## config.mk

```make
export PLATFORM = asap7
export DESIGN_NAME = bus_port_fifo
export DESIGN_NICKNAME = d
export VERILOG_FILES = /design/src/rtl/bus_port_fifo.sv
export SDC_FILE = /design/constraint.sdc
export NUM_CORES = 1
export LEC_CHECK = 0
export CAP_MARGIN = 20
export CORE_MARGIN = 1
export CORE_UTILIZATION = 42
export CORNER = TC
export CTS_BUF_LIST = BUFx4_ASAP7_75t_R BUFx8_ASAP7_75t_R
export DETAILED_ROUTE_END_ITERATION = 7
export DONT_BUFFER_PORTS = 1
export PLACE_DENSITY_LB_ADDON = 0.15
export SETUP_SLACK_MARGIN = 40.0
export SLEW_MARGIN = 20
export SYNTH_ARGS = -nofsm -noshare
export SYNTH_HDL_FRONTEND = slang
export SYNTH_SLANG_ARGS = --single-unit
```

## constraint.sdc

```tcl
# times in ps, capacitances in fF
create_clock -name clk -period 430 [get_ports clk]
set_input_delay 64.5 -clock clk [delete_from_list [all_inputs] [get_ports clk]]
set_output_delay 64.5 -clock clk [all_outputs]
set_load 5 [all_outputs]
```

## src/rtl/bus_port_fifo.sv

```systemverilog
// bus_port_fifo: per-port transmit FIFO feeding the bus generator/arbiter.
// Circular buffer with first-word-fall-through head, occupancy reporting,
// an almost-full warning and sticky overflow/underflow error flags.
module bus_port_fifo #(
    parameter int pckg_sz = 16,
    parameter int depth   = 16,
    parameter int af_lvl  = 12
) (
    input  logic                       clk,
    input  logic                       reset,
    input  logic                       push,
    input  logic [pckg_sz-1:0]         D_push,
    input  logic                       pop,
    output logic                       pndng,
    output logic [pckg_sz-1:0]         D_pop,
    output logic                       full,
    output logic                       almost_full,
    output logic [$clog2(depth+1)-1:0] count,
    output logic                       overflow,
    output logic                       underflow
);

    localparam int cnt_w = $clog2(depth + 1);
    localparam int ptr_w = (depth > 1) ? $clog2(depth) : 1;

    localparam logic [cnt_w-1:0] depth_c = cnt_w'(depth);
    localparam logic [cnt_w-1:0] af_c    = cnt_w'(af_lvl);
    localparam logic [ptr_w-1:0] last_c  = ptr_w'(depth - 1);

    // Storage; contents are never cleared, the head is masked while empty.
    logic [pckg_sz-1:0] mem [depth];

    logic [ptr_w-1:0] wp_reg, wp_next;
    logic [ptr_w-1:0] rp_reg, rp_next;
    logic [cnt_w-1:0] count_reg, count_next;
    logic             overflow_reg, overflow_next;
    logic             underflow_reg, underflow_next;

    logic             push_ok;
    logic             pop_ok;
    logic [pckg_sz-1:0] head;

    // Status decoded from registered state only, never from push/pop.
    assign pndng       = (count_reg != '0);
    assign full        = (count_reg == depth_c);
    assign almost_full = (count_reg >= af_c);
    assign count       = count_reg;
    assign overflow    = overflow_reg;
    assign underflow   = underflow_reg;

    // A pop is only honoured when the bus already sees valid data; a push
    // into a full FIFO is honoured only if a pop frees a slot at the same edge.
    assign pop_ok  = pop && pndng;
    assign push_ok = push && (!full || pop);

    assign head = mem[rp_reg];

    // Head entry forced to zero while empty so stale contents never leak.
    generate
        for (genvar gi = 0; gi < pckg_sz; gi++) begin : g_dpop
            assign D_pop[gi] = pndng & head[gi];
        end
    endgenerate

    // Next-state for pointers, occupancy and sticky error flags.
    always_comb begin
        wp_next        = wp_reg;
        rp_next        = rp_reg;
        count_next     = count_reg;
        overflow_next  = overflow_reg;
        underflow_next = underflow_reg;

        if (push_ok) begin
            wp_next = (wp_reg == last_c) ? '0 : wp_reg + 1'b1;
        end else if (push) begin
            overflow_next = 1'b1;
        end

        if (pop_ok) begin
            rp_next = (rp_reg == last_c) ? '0 : rp_reg + 1'b1;
        end else if (pop) begin
            underflow_next = 1'b1;
        end

        case ({push_ok, pop_ok})
            2'b10:   count_next = count_reg + 1'b1;
            2'b01:   count_next = count_reg - 1'b1;
            default: count_next = count_reg;
        endcase
    end

    // Control state registers; reset wins over any concurrent push or pop.
    always_ff @(posedge clk) begin
        if (reset) begin
            wp_reg        <= '0;
            rp_reg        <= '0;
            count_reg     <= '0;
            overflow_reg  <= 1'b0;
            underflow_reg <= 1'b0;
        end else begin
            wp_reg        <= wp_next;
            rp_reg        <= rp_next;
            count_reg     <= count_next;
            overflow_reg  <= overflow_next;
            underflow_reg <= underflow_next;
        end
    end

    // Data array write; blocked during reset so a dropped cycle leaves no trace.
    always_ff @(posedge clk) begin
        if (!reset && push_ok) begin
            mem[wp_reg] <= D_push;
        end
    end

endmodule

```

# Word-level counts from Yosys, hierarchy flattened
# Memories as Yosys holds them, arrays and structs flattened. A register that Yosys moved wholly into a read port is not among the register bits.
# Cells that the tools add are included.
[totals]
reg_bits = 15
mem_bits_rw = 256
in_bits = 20
out_inout_bits = 26
wordCells = 51
n_memories = 1
[mem_list]
columns = ["memory", "depth", "width", "rd", "rd_clocked_by_memory_dff", "write_ports", "line_no", "text"]
rows = [
  ["mem", 16, 16, 1, 1, 1, "31", "logic [pckg_sz-1:0] mem [depth];"],
]
[op_classes]
n_addsub = 4
n_lt_le_gt_ge = 1
eq_ne = 5
n_mux = 7
bitwise_logic = 18
reduce_logical = 10
[op_table]
columns = ["cell", "count"]
rows = [
  ["AND 1 bit", 16],
  ["two-way mux 4 bit", 4],
  ["one-hot mux 5 bit (2 select lines)", 1],
  ["adder 4 x 1 -> 4 bit, second input constant", 2],
  ["== test 4 bit, second input constant", 2],
  ["adder 5 x 1 -> 5 bit, second input constant", 1],
  ["== test 5 bit, second input constant", 1],
  [">= comparator 5 x 4 -> 1 bit, second input constant", 1],
  ["nonzero test 5 bit", 1],
  ["subtractor 5 x 1 -> 5 bit, second input constant", 1],
  ["AND reduction 2 bit", 2],
  ["logical AND 1 bit", 3],
  ["== test 2 x 1 -> 1 bit, second input constant", 1],
  ["== test 2 bit, second input constant", 1],
  ["logical NOT 1 bit", 2],
  ["two-way mux 1 bit", 2],
  ["NOT 1 bit", 2],
  ["nonzero test 2 bit", 1],
  ["logical OR 1 bit", 1],
]

# Logic depth before layout (Yosys ltp)
# Gate-level depths: netlist (run 1).
[logic_depth]
word_depth = 7
mapped_depth = 11
mapped_depth_nobuf = 11

# Worst setup path before layout (run 1)
# OpenSTA, ideal clock, no wires.
[synth_timing]
path_kind = "register -> register"
startpoint = "reg count_reg[4], in the netlist count[4]"
endpoint = "reg count_reg[3], in the netlist count[3]"
setup_time_ps = 17.2
arrival_ps = 387.5
required_time_ps = 412.8
slack_ps = 25.2
stages_incl_launch_ff = 12
path_buffers = 0
period_less_slack_ps = 404.8
path_cell_list = "DFFHQNx1 -> AND5x2 -> OR3x1 -> INVx1 -> FAx1 -> INVx1 -> FAx1 -> INVx1 -> OR4x1 -> OA211x2 -> XNOR2x2 -> AND2x2"
[synth_between]
elab_chain_cells = 6
elab_cells_between_ends = 10
classes_between = "eq/ne: 3; mux: 1; reduce/logical: 6"
[synth_rtl]
columns = ["item", "line_no", "text"]
rows = [
  ["start: declaration", "35", "logic [cnt_w-1:0] count_reg, count_next;"],
  ["start signal: assignment", "103", "count_reg <= count_next;"],
  ["== test 5 bit", "45", "assign full = (count_reg == depth_c);"],
  ["logical NOT 1 bit", "54", "assign push_ok = push && (!full || pop);"],
  ["logical OR 1 bit", "54", ""],
  ["logical AND 1 bit", "54", ""],
  ["== test 2 x 1 -> 1 bit / == test 2 bit (equally long branches)", "85", "case ({push_ok, pop_ok})"],
  ["one-hot mux 5 bit (2 select lines) / nonzero test 2 bit (equally long branches)", "-", ""],
]
# Parallel ways exist; a longest one is shown, timed or not.
# A chain may end at the register's enable or synchronous reset.

==> metrics.csv, run 1 <==
metric,value,unit
status,"finished, violations left",
violated checks,negative setup slack,
Total Power,2.59,mW
Max-slew headroom,61.9,%
die footprint,540,um2
crit path DAT,375,ps
largest family of logic cells by synthesized area,simple AND/OR/NAND/NOR gates,
Total GRT Usage,9.70,%
die height,23.2,um
Starting Density,42.5,%
slowest CP cell,DFFHQNx3,
buffers and inverters on the worst path,2,
Final Cell Area,199,um2
Via density,7.56,
hold path cells,3,
vias,12300,
Worst Path Required,366,ps
share of post-route cells with drive strength above 1,33.6,%
register area share after synthesis,42.3,%
pwr dens,13000,mW/mm2
synthesis-stage register bit count,275,
GRT overflow,0,
HPWL Detailed,2290,um
DR WL M3,2070,um
row cnt,78,
CTS Sinks,275,
Final period util,102,%
worst r2r src,count[2]$_SDFFE_PP0P_,
fillcell total,2193,
CTS tree,built,
area share of fa/ha/maj cells after synthesis,0.216,%
Final WS setup,-9.39,ps
Peak Freq,2280,MHz
Syn-to-layout area delta,5.03,%
syn_nets,1495,
CP max FO,19,
Final nets,1471,
R2R Path End,count[3]$_SDFFE_PP0P_,
Reg2Reg Setup Slack,40,ps
Synth Instances,1473,
unrepaired setup endpoints after global routing,true,
peak supply drop,2.80,mV
DIE WIDTH,23.2,um
Routed Antenna Nets,0,
max reg flops,256,
hold slack final,10.2,ps
post-synthesis xor/xnor area fraction,0.423,%
drt total wl,4370,um
Post-Syn Area,189,um2
clock latency on the worst-skew pair,100,ps
clock-pin slew on the worst setup and hold paths,16,ps
Worst path top cell family by delay,compound AO/OA/AOI/OAI gates,
H-Tree Depth,2,
Hold Path Sink,wp_reg[0]$_SDFFE_PP0P_,
post-synth cell types,30,
worst path cell trace,BUFx12f > BUFx12f > NAND2x1 > OA211x2 > OR3x1 > AO33x2,
1st-pass router iterations,4,
R2R depth,11,
IO Port Bufs,0,
Critical Path Source Type,register,
CP endpoint kind,output pin,
post-route minimum period,439,ps
number of DRC markers in iteration 0,273,
Final setup violation count,15,
routed len/inst,2.68,um
drc violations,0,
n_diodes,0,
M4 WL,312,um
routability cong.,0.533,
cell mode on critical path,BUFx12f,
first-pass GRT wire length,6370,um
Max stage delay on crit path,70,ps
wl on M2,1830,um
Top-Level Pins,46,
"most common cell after layout, fill and taps aside",DFFHQNx1,
Avg Inst Size Synth,0.129,um2
Worst Max-Slew Pin Slew,122,ps
post-placement cell area,185,um2
pin count of the biggest net entering global routing,65,
"commonest non-fill, non-tap cells in the layout","DFFHQNx1, NOR2x1, AO21x2, INVx1, NAND2x1",
Leakage,188,nW
area of the multi-input gates,91.4,um2
clock root cell,BUFx4,
critical path type,reg -> out,
skew final,7.54,ps
Max Slew Vio Count,0,
complex-gate fraction of the synthesized area,23.3,%
vias in the first global route,10900,
type of the tightest min-delay check,in -> reg,
Syn. warnings,1,
CTS Buf Count,35,
simple-gate area share of the yosys netlist,24.2,%
CTS Buffer Depth,3,
max-cap viol count,0,
final hold viol count,0,
sum of negative setup slack,-70.0,ps
Hold Path Origin,push,
post-layout util,44.6,%
FF/Latch Area,80.2,um2
CORE AREA,446,um2
==> logic make-up (layout without fill, tap and decap cells) <==
group / Yosys count / in the layout
AOI/OAI and AO/OA: 416 / 416
xor gates and xnor gates: 5 / 5
adders and majority gates: 2 / 2
buffers and inverters: 268 / 268
DFF: 275 / 275
and+or+nand+nor: 507 / 507
==> worst register-to-register path, stage delays in order (launching register included) <==
cell and delay [ps]:
DFFHQNx1 65, AND5x2 52, OR3x1 30, INVx2 15, FAx1 27, INVx1 24
FAx1 31, INVx1 19, OR4x1 34, OA211x2 36, XNOR2x2 29, AND2x2 20
==> cells in the mapped netlist <==
cell type  count  share of area (%)
INVx2          1              0.031
NOR2x1       259                 12
DFFHQNx1     275                 42
XOR2x2         2               0.17
AND3x1         7               0.32
AO21x1        77                3.6
INVx1        147                3.4
AND2x4        12               0.92
AND2x2         9               0.42
OR4x1          3               0.16
NAND2x2        1              0.077
OR3x1         69                3.2
BUFx2         54                2.1
FAx1           2               0.22
AND4x1         4               0.22
AND4x2         6               0.37
AO21x2       185                 10
BUFx4f        10               0.62
AND5x2         1               0.15
AO33x2        16                1.2
OAI21x1        2               0.12
XNOR2x2        3               0.25
AOI211x1       3               0.28
NAND3x1        3               0.25
OA21x2         2               0.11
BUFx6f        25                1.9
OA211x2      131                8.1
NAND2x1      132                6.1
BUFx3         31                1.4
NOR3x1         1              0.085
==> layout make-up <==
cell class	count	area share, %
Sequential cell	275	40.3
Multi-Input combinational cell	930	45.9
Clock buffer	57	4.06
Inverter	148	3.28
Clock inverter	4	0.139
Tap cell	156	2.29
Timing Repair Buffer	59	3.96
==> report_power, final <==
group	switching [mW]	internal [mW]	leakage, nW	total (mW)
combinational	0.457	0.465	117	0.922
clock	0.275	0.352	10.8	0.627
sequential	0.0856	0.955	60.1	1.04
==> metrics by stage <==
step | setup slack [ps] | std cells
2_1_floorplan | 39.9 | 1473
3_3_place_gp | 27.5 | 1529
3_5_place_dp | 23.3 | 1529
4_1_cts | -8.72 | 1627
5_1_grt | -21.1 | 1629
6_report | -9.39 | 1629
==> how the worst max path moves through the flow <==
stage                                startpoint                     to  slack (ps)  depth (start not counted)
after floorplan           count[4]$_SDFFE_PP0P_  count[3]$_SDFFE_PP0P_          40                         11
after global placement    count[3]$_SDFFE_PP0P_  count[3]$_SDFFE_PP0P_          28                         11
after detailed placement  count[2]$_SDFFE_PP0P_  count[3]$_SDFFE_PP0P_          23                         11
after CTS                              register              D_pop[10]          -9                          5
after global routing                   register              D_pop[10]         -21                          6
final                                  register              D_pop[10]          -9                          6
==> repair_timing <==
| item | in CTS | in global routing |
|---|---|---|
| hold endpoints to repair | 272 | 1 |
| endpoints found under the setup margin | 17 | 17 |
| resized for setup | 29 | 4 |
| gates cloned | 8 | 0 |
| setup buffers | 7 | 1 |
| hold buffers | 22 | 1 |
| pin swaps | 7 | 3 |
==> routing by layer <==
metal	vias up	GRT usage (%)	share of wire, %
M4	85	2.54	7.1
M1	4828	-	-
M6	0	0	0
M2	6837	22.5	42
M5	0	2.93	3.7
M7	-	0	0
M3	562	19.4	47
Power figures use the tool's default switching activity.
==> inputs of run 2 (changes only) <==
--- a/config.mk
+++ b/config.mk
@@ -7,7 +7,7 @@
 export LEC_CHECK = 0
 export CAP_MARGIN = 20
 export CORE_MARGIN = 1
-export CORE_UTILIZATION = 42
+export CORE_UTILIZATION = 50
 export CORNER = TC
 export CTS_BUF_LIST = BUFx4_ASAP7_75t_R BUFx8_ASAP7_75t_R
 export DETAILED_ROUTE_END_ITERATION = 7
==> metrics.csv, run 2 (synthesis results as in run 1) <==
metric,value,unit,change
Via density,7.69,,was 7.56
worst path cell trace,BUFx10 > OA211x2 > OR3x1 > AO33x2,,was BUFx12f > BUFx12f > NAND2x1 > OA211x2 > OR3x1 > AO33x2
Final WS setup,-25.9,ps,was -9.39 ps
post-placement cell count,1509,,was 1529
clock-pin slew on the worst setup and hold paths,16,ps,about the same
final hold viol count,0,,unchanged
GRT overflow,0,,unchanged
1st-pass router iterations,4,,unchanged
crit path DAT,391,ps,was 375 ps
Total Power,2.59,mW,about the same
vias in the first global route,10800,,was 10900
FF/Latch Area,80.2,um2,unchanged
drc violations,0,,unchanged
Worst Path Required,366,ps,about the same
area of the multi-input gates,91.4,um2,unchanged
pre-CTS setup slack,21.8,ps,was 23.3 ps
Top-Level Pins,46,,unchanged
H-Tree Depth,1,,was 2
Starting Density,51.0,%,was 42.5%
type of the tightest min-delay check,in -> reg,,unchanged
critical path type,reg -> out,,unchanged
die footprint,461,um2,was 540 um2
die height,21.5,um,was 23.2 um
max-cap viol count,0,,unchanged
Routed Antenna Nets,0,,unchanged
status,"finished, violations left",,unchanged
Critical Path Source Type,register,,unchanged
clock root cell,BUFx4,,unchanged
DIE WIDTH,21.5,um,was 23.2 um
routed len/inst,2.60,um,was 2.68 um
post-route minimum period,456,ps,was 439 ps
CP max FO,64,,was 19
Non-Filler Instances,1612,,was 1629
CORE AREA,372,um2,was 446 um2
routability cong.,0.553,,was 0.533
number of DRC markers in iteration 0,277,,was 273
fillcell total,1913,,was 2193
Peak Freq,2190,MHz,was 2280 MHz
first-pass GRT wire length,6130,um,was 6370 um
pwr dens,12900,mW/mm2,was 13000 mW/mm2
Max Slew Vio Count,0,,unchanged
skew final,8.33,ps,was 7.54 ps
pin count of the biggest net entering global routing,65,,unchanged
share of post-route cells with drive strength above 1,33.5,%,was 33.6%
Leakage,194,nW,was 188 nW
Max-slew headroom,64.0,%,was 61.9%
Syn-to-layout area delta,5.77,%,was 5.03%
unrepaired setup endpoints after global routing,true,,unchanged
HPWL Detailed,2100,um,was 2290 um
CTS Buf Count,31,,was 35
Final period util,106,%,was 102%
IO Port Bufs,0,,unchanged
Hold Path Origin,D_push[11],,was push
drt total wl,4190,um,was 4370 um
Max stage delay on crit path,69,ps,was 70 ps
clock latency on the worst-skew pair,105,ps,was 100 ps
post-layout util,53.9,%,was 44.6%
vias,12400,,was 12300
Final nets,1471,,unchanged
slowest CP cell,DFFHQNx2,,was DFFHQNx3
peak supply drop,3.98,mV,was 2.80 mV
"commonest non-fill, non-tap cells in the layout","DFFHQNx1, NOR2x1, AO21x2, INVx1, NAND2x1",,unchanged
CTS Buffer Depth,3,,unchanged
CTS Sinks,275,,unchanged
CP endpoint kind,output pin,,unchanged
Total GRT Usage,10.6,%,was 9.70%
Final setup violation count,16,,was 15
"most common cell after layout, fill and taps aside",DFFHQNx1,,unchanged
row cnt,71,,was 78
max reg flops,256,,unchanged
worst r2r src,count[1]$_SDFFE_PP0P_,,was count[2]$_SDFFE_PP0P_
sum of negative setup slack,-240,ps,was -70.0 ps
n_diodes,0,,unchanged
violated checks,negative setup slack,,unchanged
CTS tree,built,,unchanged
Worst Max-Slew Pin Slew,115,ps,was 122 ps
[run 2: cell count changes in the layout (fill, tap and decap cells not counted), moves of 2 or more]
cell / before / now
BUFx4: 26 / 17
BUFx3: 12 / 6
BUFx8: 31 / 36
BUFx16f: 4 / 8
INVx3: 3 / 0
BUFx10: 2 / 4
BUFx2: 23 / 25
[run 2: worst max-delay path, delay by kind of cell (launching register included)]
kind | cells | cell delay, ps
buffers and inverters | 1 | 37
AOI/OAI and AO/OA | 2 | 121
and+or+nand+nor | 1 | 29
DFF | 1 | 69
[run 2: final timing paths]
check                     endpoint  slack [ps]  cells past startpoint
min           mem[1][11]$_DFFE_PP_           5                      2
max reg2reg  count[3]$_SDFFE_PP0P_          29                     11
min reg2reg               register          67                      2
max                      D_pop[14]         -26                      4
[run 2: what timing repair did]
action	4_1_cts	5_1_grt
setup buffers	7	1
hold buffers	23	2
endpoints found under the setup margin	17	17
pin swaps	41	16
gates resized for setup	29	14
hold endpoints to repair	272	3
gates cloned	10	6
[run 2: area by class of cell]
class / instances / area share, %
multi-input cells: 930 / 45.6
flip-flops and latches: 275 / 40.0
repair buffers: 63 / 4.96
clock buffers: 53 / 4.01
inverters: 148 / 3.27
well taps: 142 / 2.07
clock inverters: 1 / 0.0291
[run 2: routing by layer]
metal  wire, um  track usage, %  vias up  share of wire [%]
M4          363            2.84       99                8.7
M7            0               0        -                  0
M5          140            2.68        0                3.3
M3         2060            22.2      595                 49
M2         1620            23.9     6884                 39
M6            0               0        0                  0
M1            -               -     4825                  -
[run 2: power by group]
part / internal, mW / leakage [nW] / switching (mW)
Sequential: 0.954 / 60.1 / 0.0864
Combinational: 0.488 / 124 / 0.450
Clock: 0.350 / 10.7 / 0.260
Total: 1.79 / 194 / 0.796
[run 2: metrics by stage]
step	hold slack (ps)	cell area [um2]
3_5_place_dp	61.9	184
2_1_floorplan	61.4	189
5_1_grt	1.09	200
6_report	5.40	200
3_3_place_gp	61.6	184
4_1_cts	0.408	198
==> inputs of run 3 (changes only) <==
==> constraint.sdc (replaced) <==
# times in ps, capacitances in fF
create_clock -name clk -period 464 [get_ports clk]
set_input_delay 69.6 -clock clk [delete_from_list [all_inputs] [get_ports clk]]
set_output_delay 69.6 -clock clk [all_outputs]
set_load 5 [all_outputs]
==> metrics.csv, run 3 (synthesis results as in run 1) <==
metric,value,unit,change
Max stage delay on crit path,76,ps,was 69 ps
pwr dens,12200,mW/mm2,was 12900 mW/mm2
CORE AREA,372,um2,unchanged
Peak Freq,2280,MHz,
CP max FO,35,,was 64
Leakage,193,nW,was 194 nW
pin count of the biggest net entering global routing,65,,unchanged
Final WS setup,26.0,ps,was -25.9 ps
crit path DAT,368,ps,was 391 ps
routed len/inst,2.65,um,was 2.60 um
max reg flops,256,,unchanged
DR top layer,M5,,unchanged
unrepaired setup endpoints after global routing,true,,unchanged
skew final,6.36,ps,was 8.33 ps
pre-CTS setup slack,35.2,ps,was 21.8 ps
row cnt,71,,unchanged
CTS Buffer Depth,3,,unchanged
vias,12500,,was 12400
Final nets,1469,,was 1471
M4 WL,341,um,was 363 um
CTS Sinks,275,,unchanged
die height,21.5,um,unchanged
final hold viol count,0,,unchanged
Total GRT Usage,11.0,%,was 10.6%
vias in the first global route,10800,,about the same
post-route minimum period,438,ps,
post-layout util,53.9,%,about the same
clock-pin slew on the worst setup and hold paths,15,ps,was 16 ps
Top-Level Pins,46,,unchanged
max-cap viol count,0,,unchanged
Worst Max-Slew Pin Slew,184,ps,was 115 ps
routability cong.,0.548,,was 0.553
fillcell total,1925,,was 1913
DR WL M3,2050,um,was 2060 um
slowest CP cell,DFFHQNx3,,was DFFHQNx2
Syn-to-layout area delta,5.69,%,was 5.77%
number of DRC markers in iteration 0,260,,was 277
CTS Buf Count,35,,was 31
wl on M2,1730,um,was 1620 um
sum of negative setup slack,0,ps,was -240 ps
1st-pass router iterations,4,,unchanged
CTS tree,built,,unchanged
drt total wl,4270,um,was 4190 um
type of the tightest min-delay check,in -> reg,,unchanged
H-Tree Depth,2,,was 1
die footprint,461,um2,unchanged
share of post-route cells with drive strength above 1,33.4,%,was 33.5%
first-pass GRT wire length,6240,um,was 6130 um
GRT overflow,0,,unchanged
buffers and inverters on the worst path,2,,was 1
clock latency on the worst-skew pair,94,ps,was 105 ps
Max-slew headroom,42.4,%,was 64.0%
n_diodes,0,,unchanged
worst path cell trace,BUFx12f > BUFx24 > OA211x2 > OR3x1 > AO33x2,,was BUFx10 > OA211x2 > OR3x1 > AO33x2
CP endpoint kind,output pin,,unchanged
"most common cell after layout, fill and taps aside",DFFHQNx1,,unchanged
Max Slew Vio Count,0,,unchanged
Worst Path Required,394,ps,was 366 ps
Critical Path Source Type,register,,unchanged
peak supply drop,2.96,mV,was 3.98 mV
"commonest non-fill, non-tap cells in the layout","DFFHQNx1, NOR2x1, AO21x2, INVx1, NAND2x1",,unchanged
HPWL Detailed,2020,um,was 2100 um
IO Port Bufs,0,,unchanged
DIE WIDTH,21.5,um,unchanged
critical path type,reg -> out,,unchanged
Routed Antenna Nets,0,,unchanged
Final period util,94.4,%,
clock root cell,BUFx4,,unchanged
Via density,7.78,,was 7.69
Final setup violation count,0,,was 16
Starting Density,51.0,%,unchanged
drc violations,0,,unchanged
Worst path top cell family by delay,compound AO/OA/AOI/OAI gates,,unchanged
status,"complete, no violations",,"was finished, violations left"
run 3: area by class of cell:
class	instances	area (um2)	area share, %
Clock buffer	56	8.49	4.24
Clock inverter	3	0.175	0.0874
Inverter	148	6.58	3.28
Multi-Input combinational cell	930	91.4	45.7
Sequential cell	275	80.2	40.1
Tap cell	142	4.14	2.07
Timing Repair Buffer	56	9.10	4.54
Timing Repair inverter	1	0.0875	0.0437
run 3: power breakdown:
group	internal, mW	switching, mW	total (mW)
clock	0.345	0.249	0.593
combinational	0.454	0.423	0.877
sequential	0.885	0.0817	0.967
run 3: metal layers:
metal	global-route usage (%)	vias to the layer above
M7	0	-
M5	3.03	0
M4	2.69	80
M6	0	0
M3	22.4	612
M1	-	4822
M2	25.5	7025
run 3: per-stage QoR:
step | total power, mW | std cells | hold WS (ps) | instance area [um2]
6_report | 2.44 | 1611 | 12.7 | 200
5_1_grt | 2.51 | 1611 | 4.64 | 200
4_1_cts | 2.43 | 1603 | 1.18 | 199
3_5_place_dp | 1.75 | 1501 | 63.7 | 183
3_3_place_gp | 1.75 | 1501 | 64.2 | 183
2_1_floorplan | 1.70 | 1473 | 65.7 | 189
run 3: timing repair:
item,CTS,global route
endpoints found under the setup margin,17,17
resized for setup,39,2
pin swaps,15,12
setup buffers,7,6
cloned,15,1
hold buffers,21,1
hold endpoints to repair,261,1
run 3: final timing paths:
path / cells after the start / end / from / slack (ps)
setup reg to reg: 11 / count[3]$_SDFFE_PP0P_ / count[3]$_SDFFE_PP0P_ / 56
setup / recovery: 5 / D_pop[3] / register / 26
hold / removal: 2 / wp_reg[1]$_SDFFE_PP0P_ / push / 13
hold reg to reg: 2 / register / rp_reg[0]$_SDFFE_PP0P_ / 65
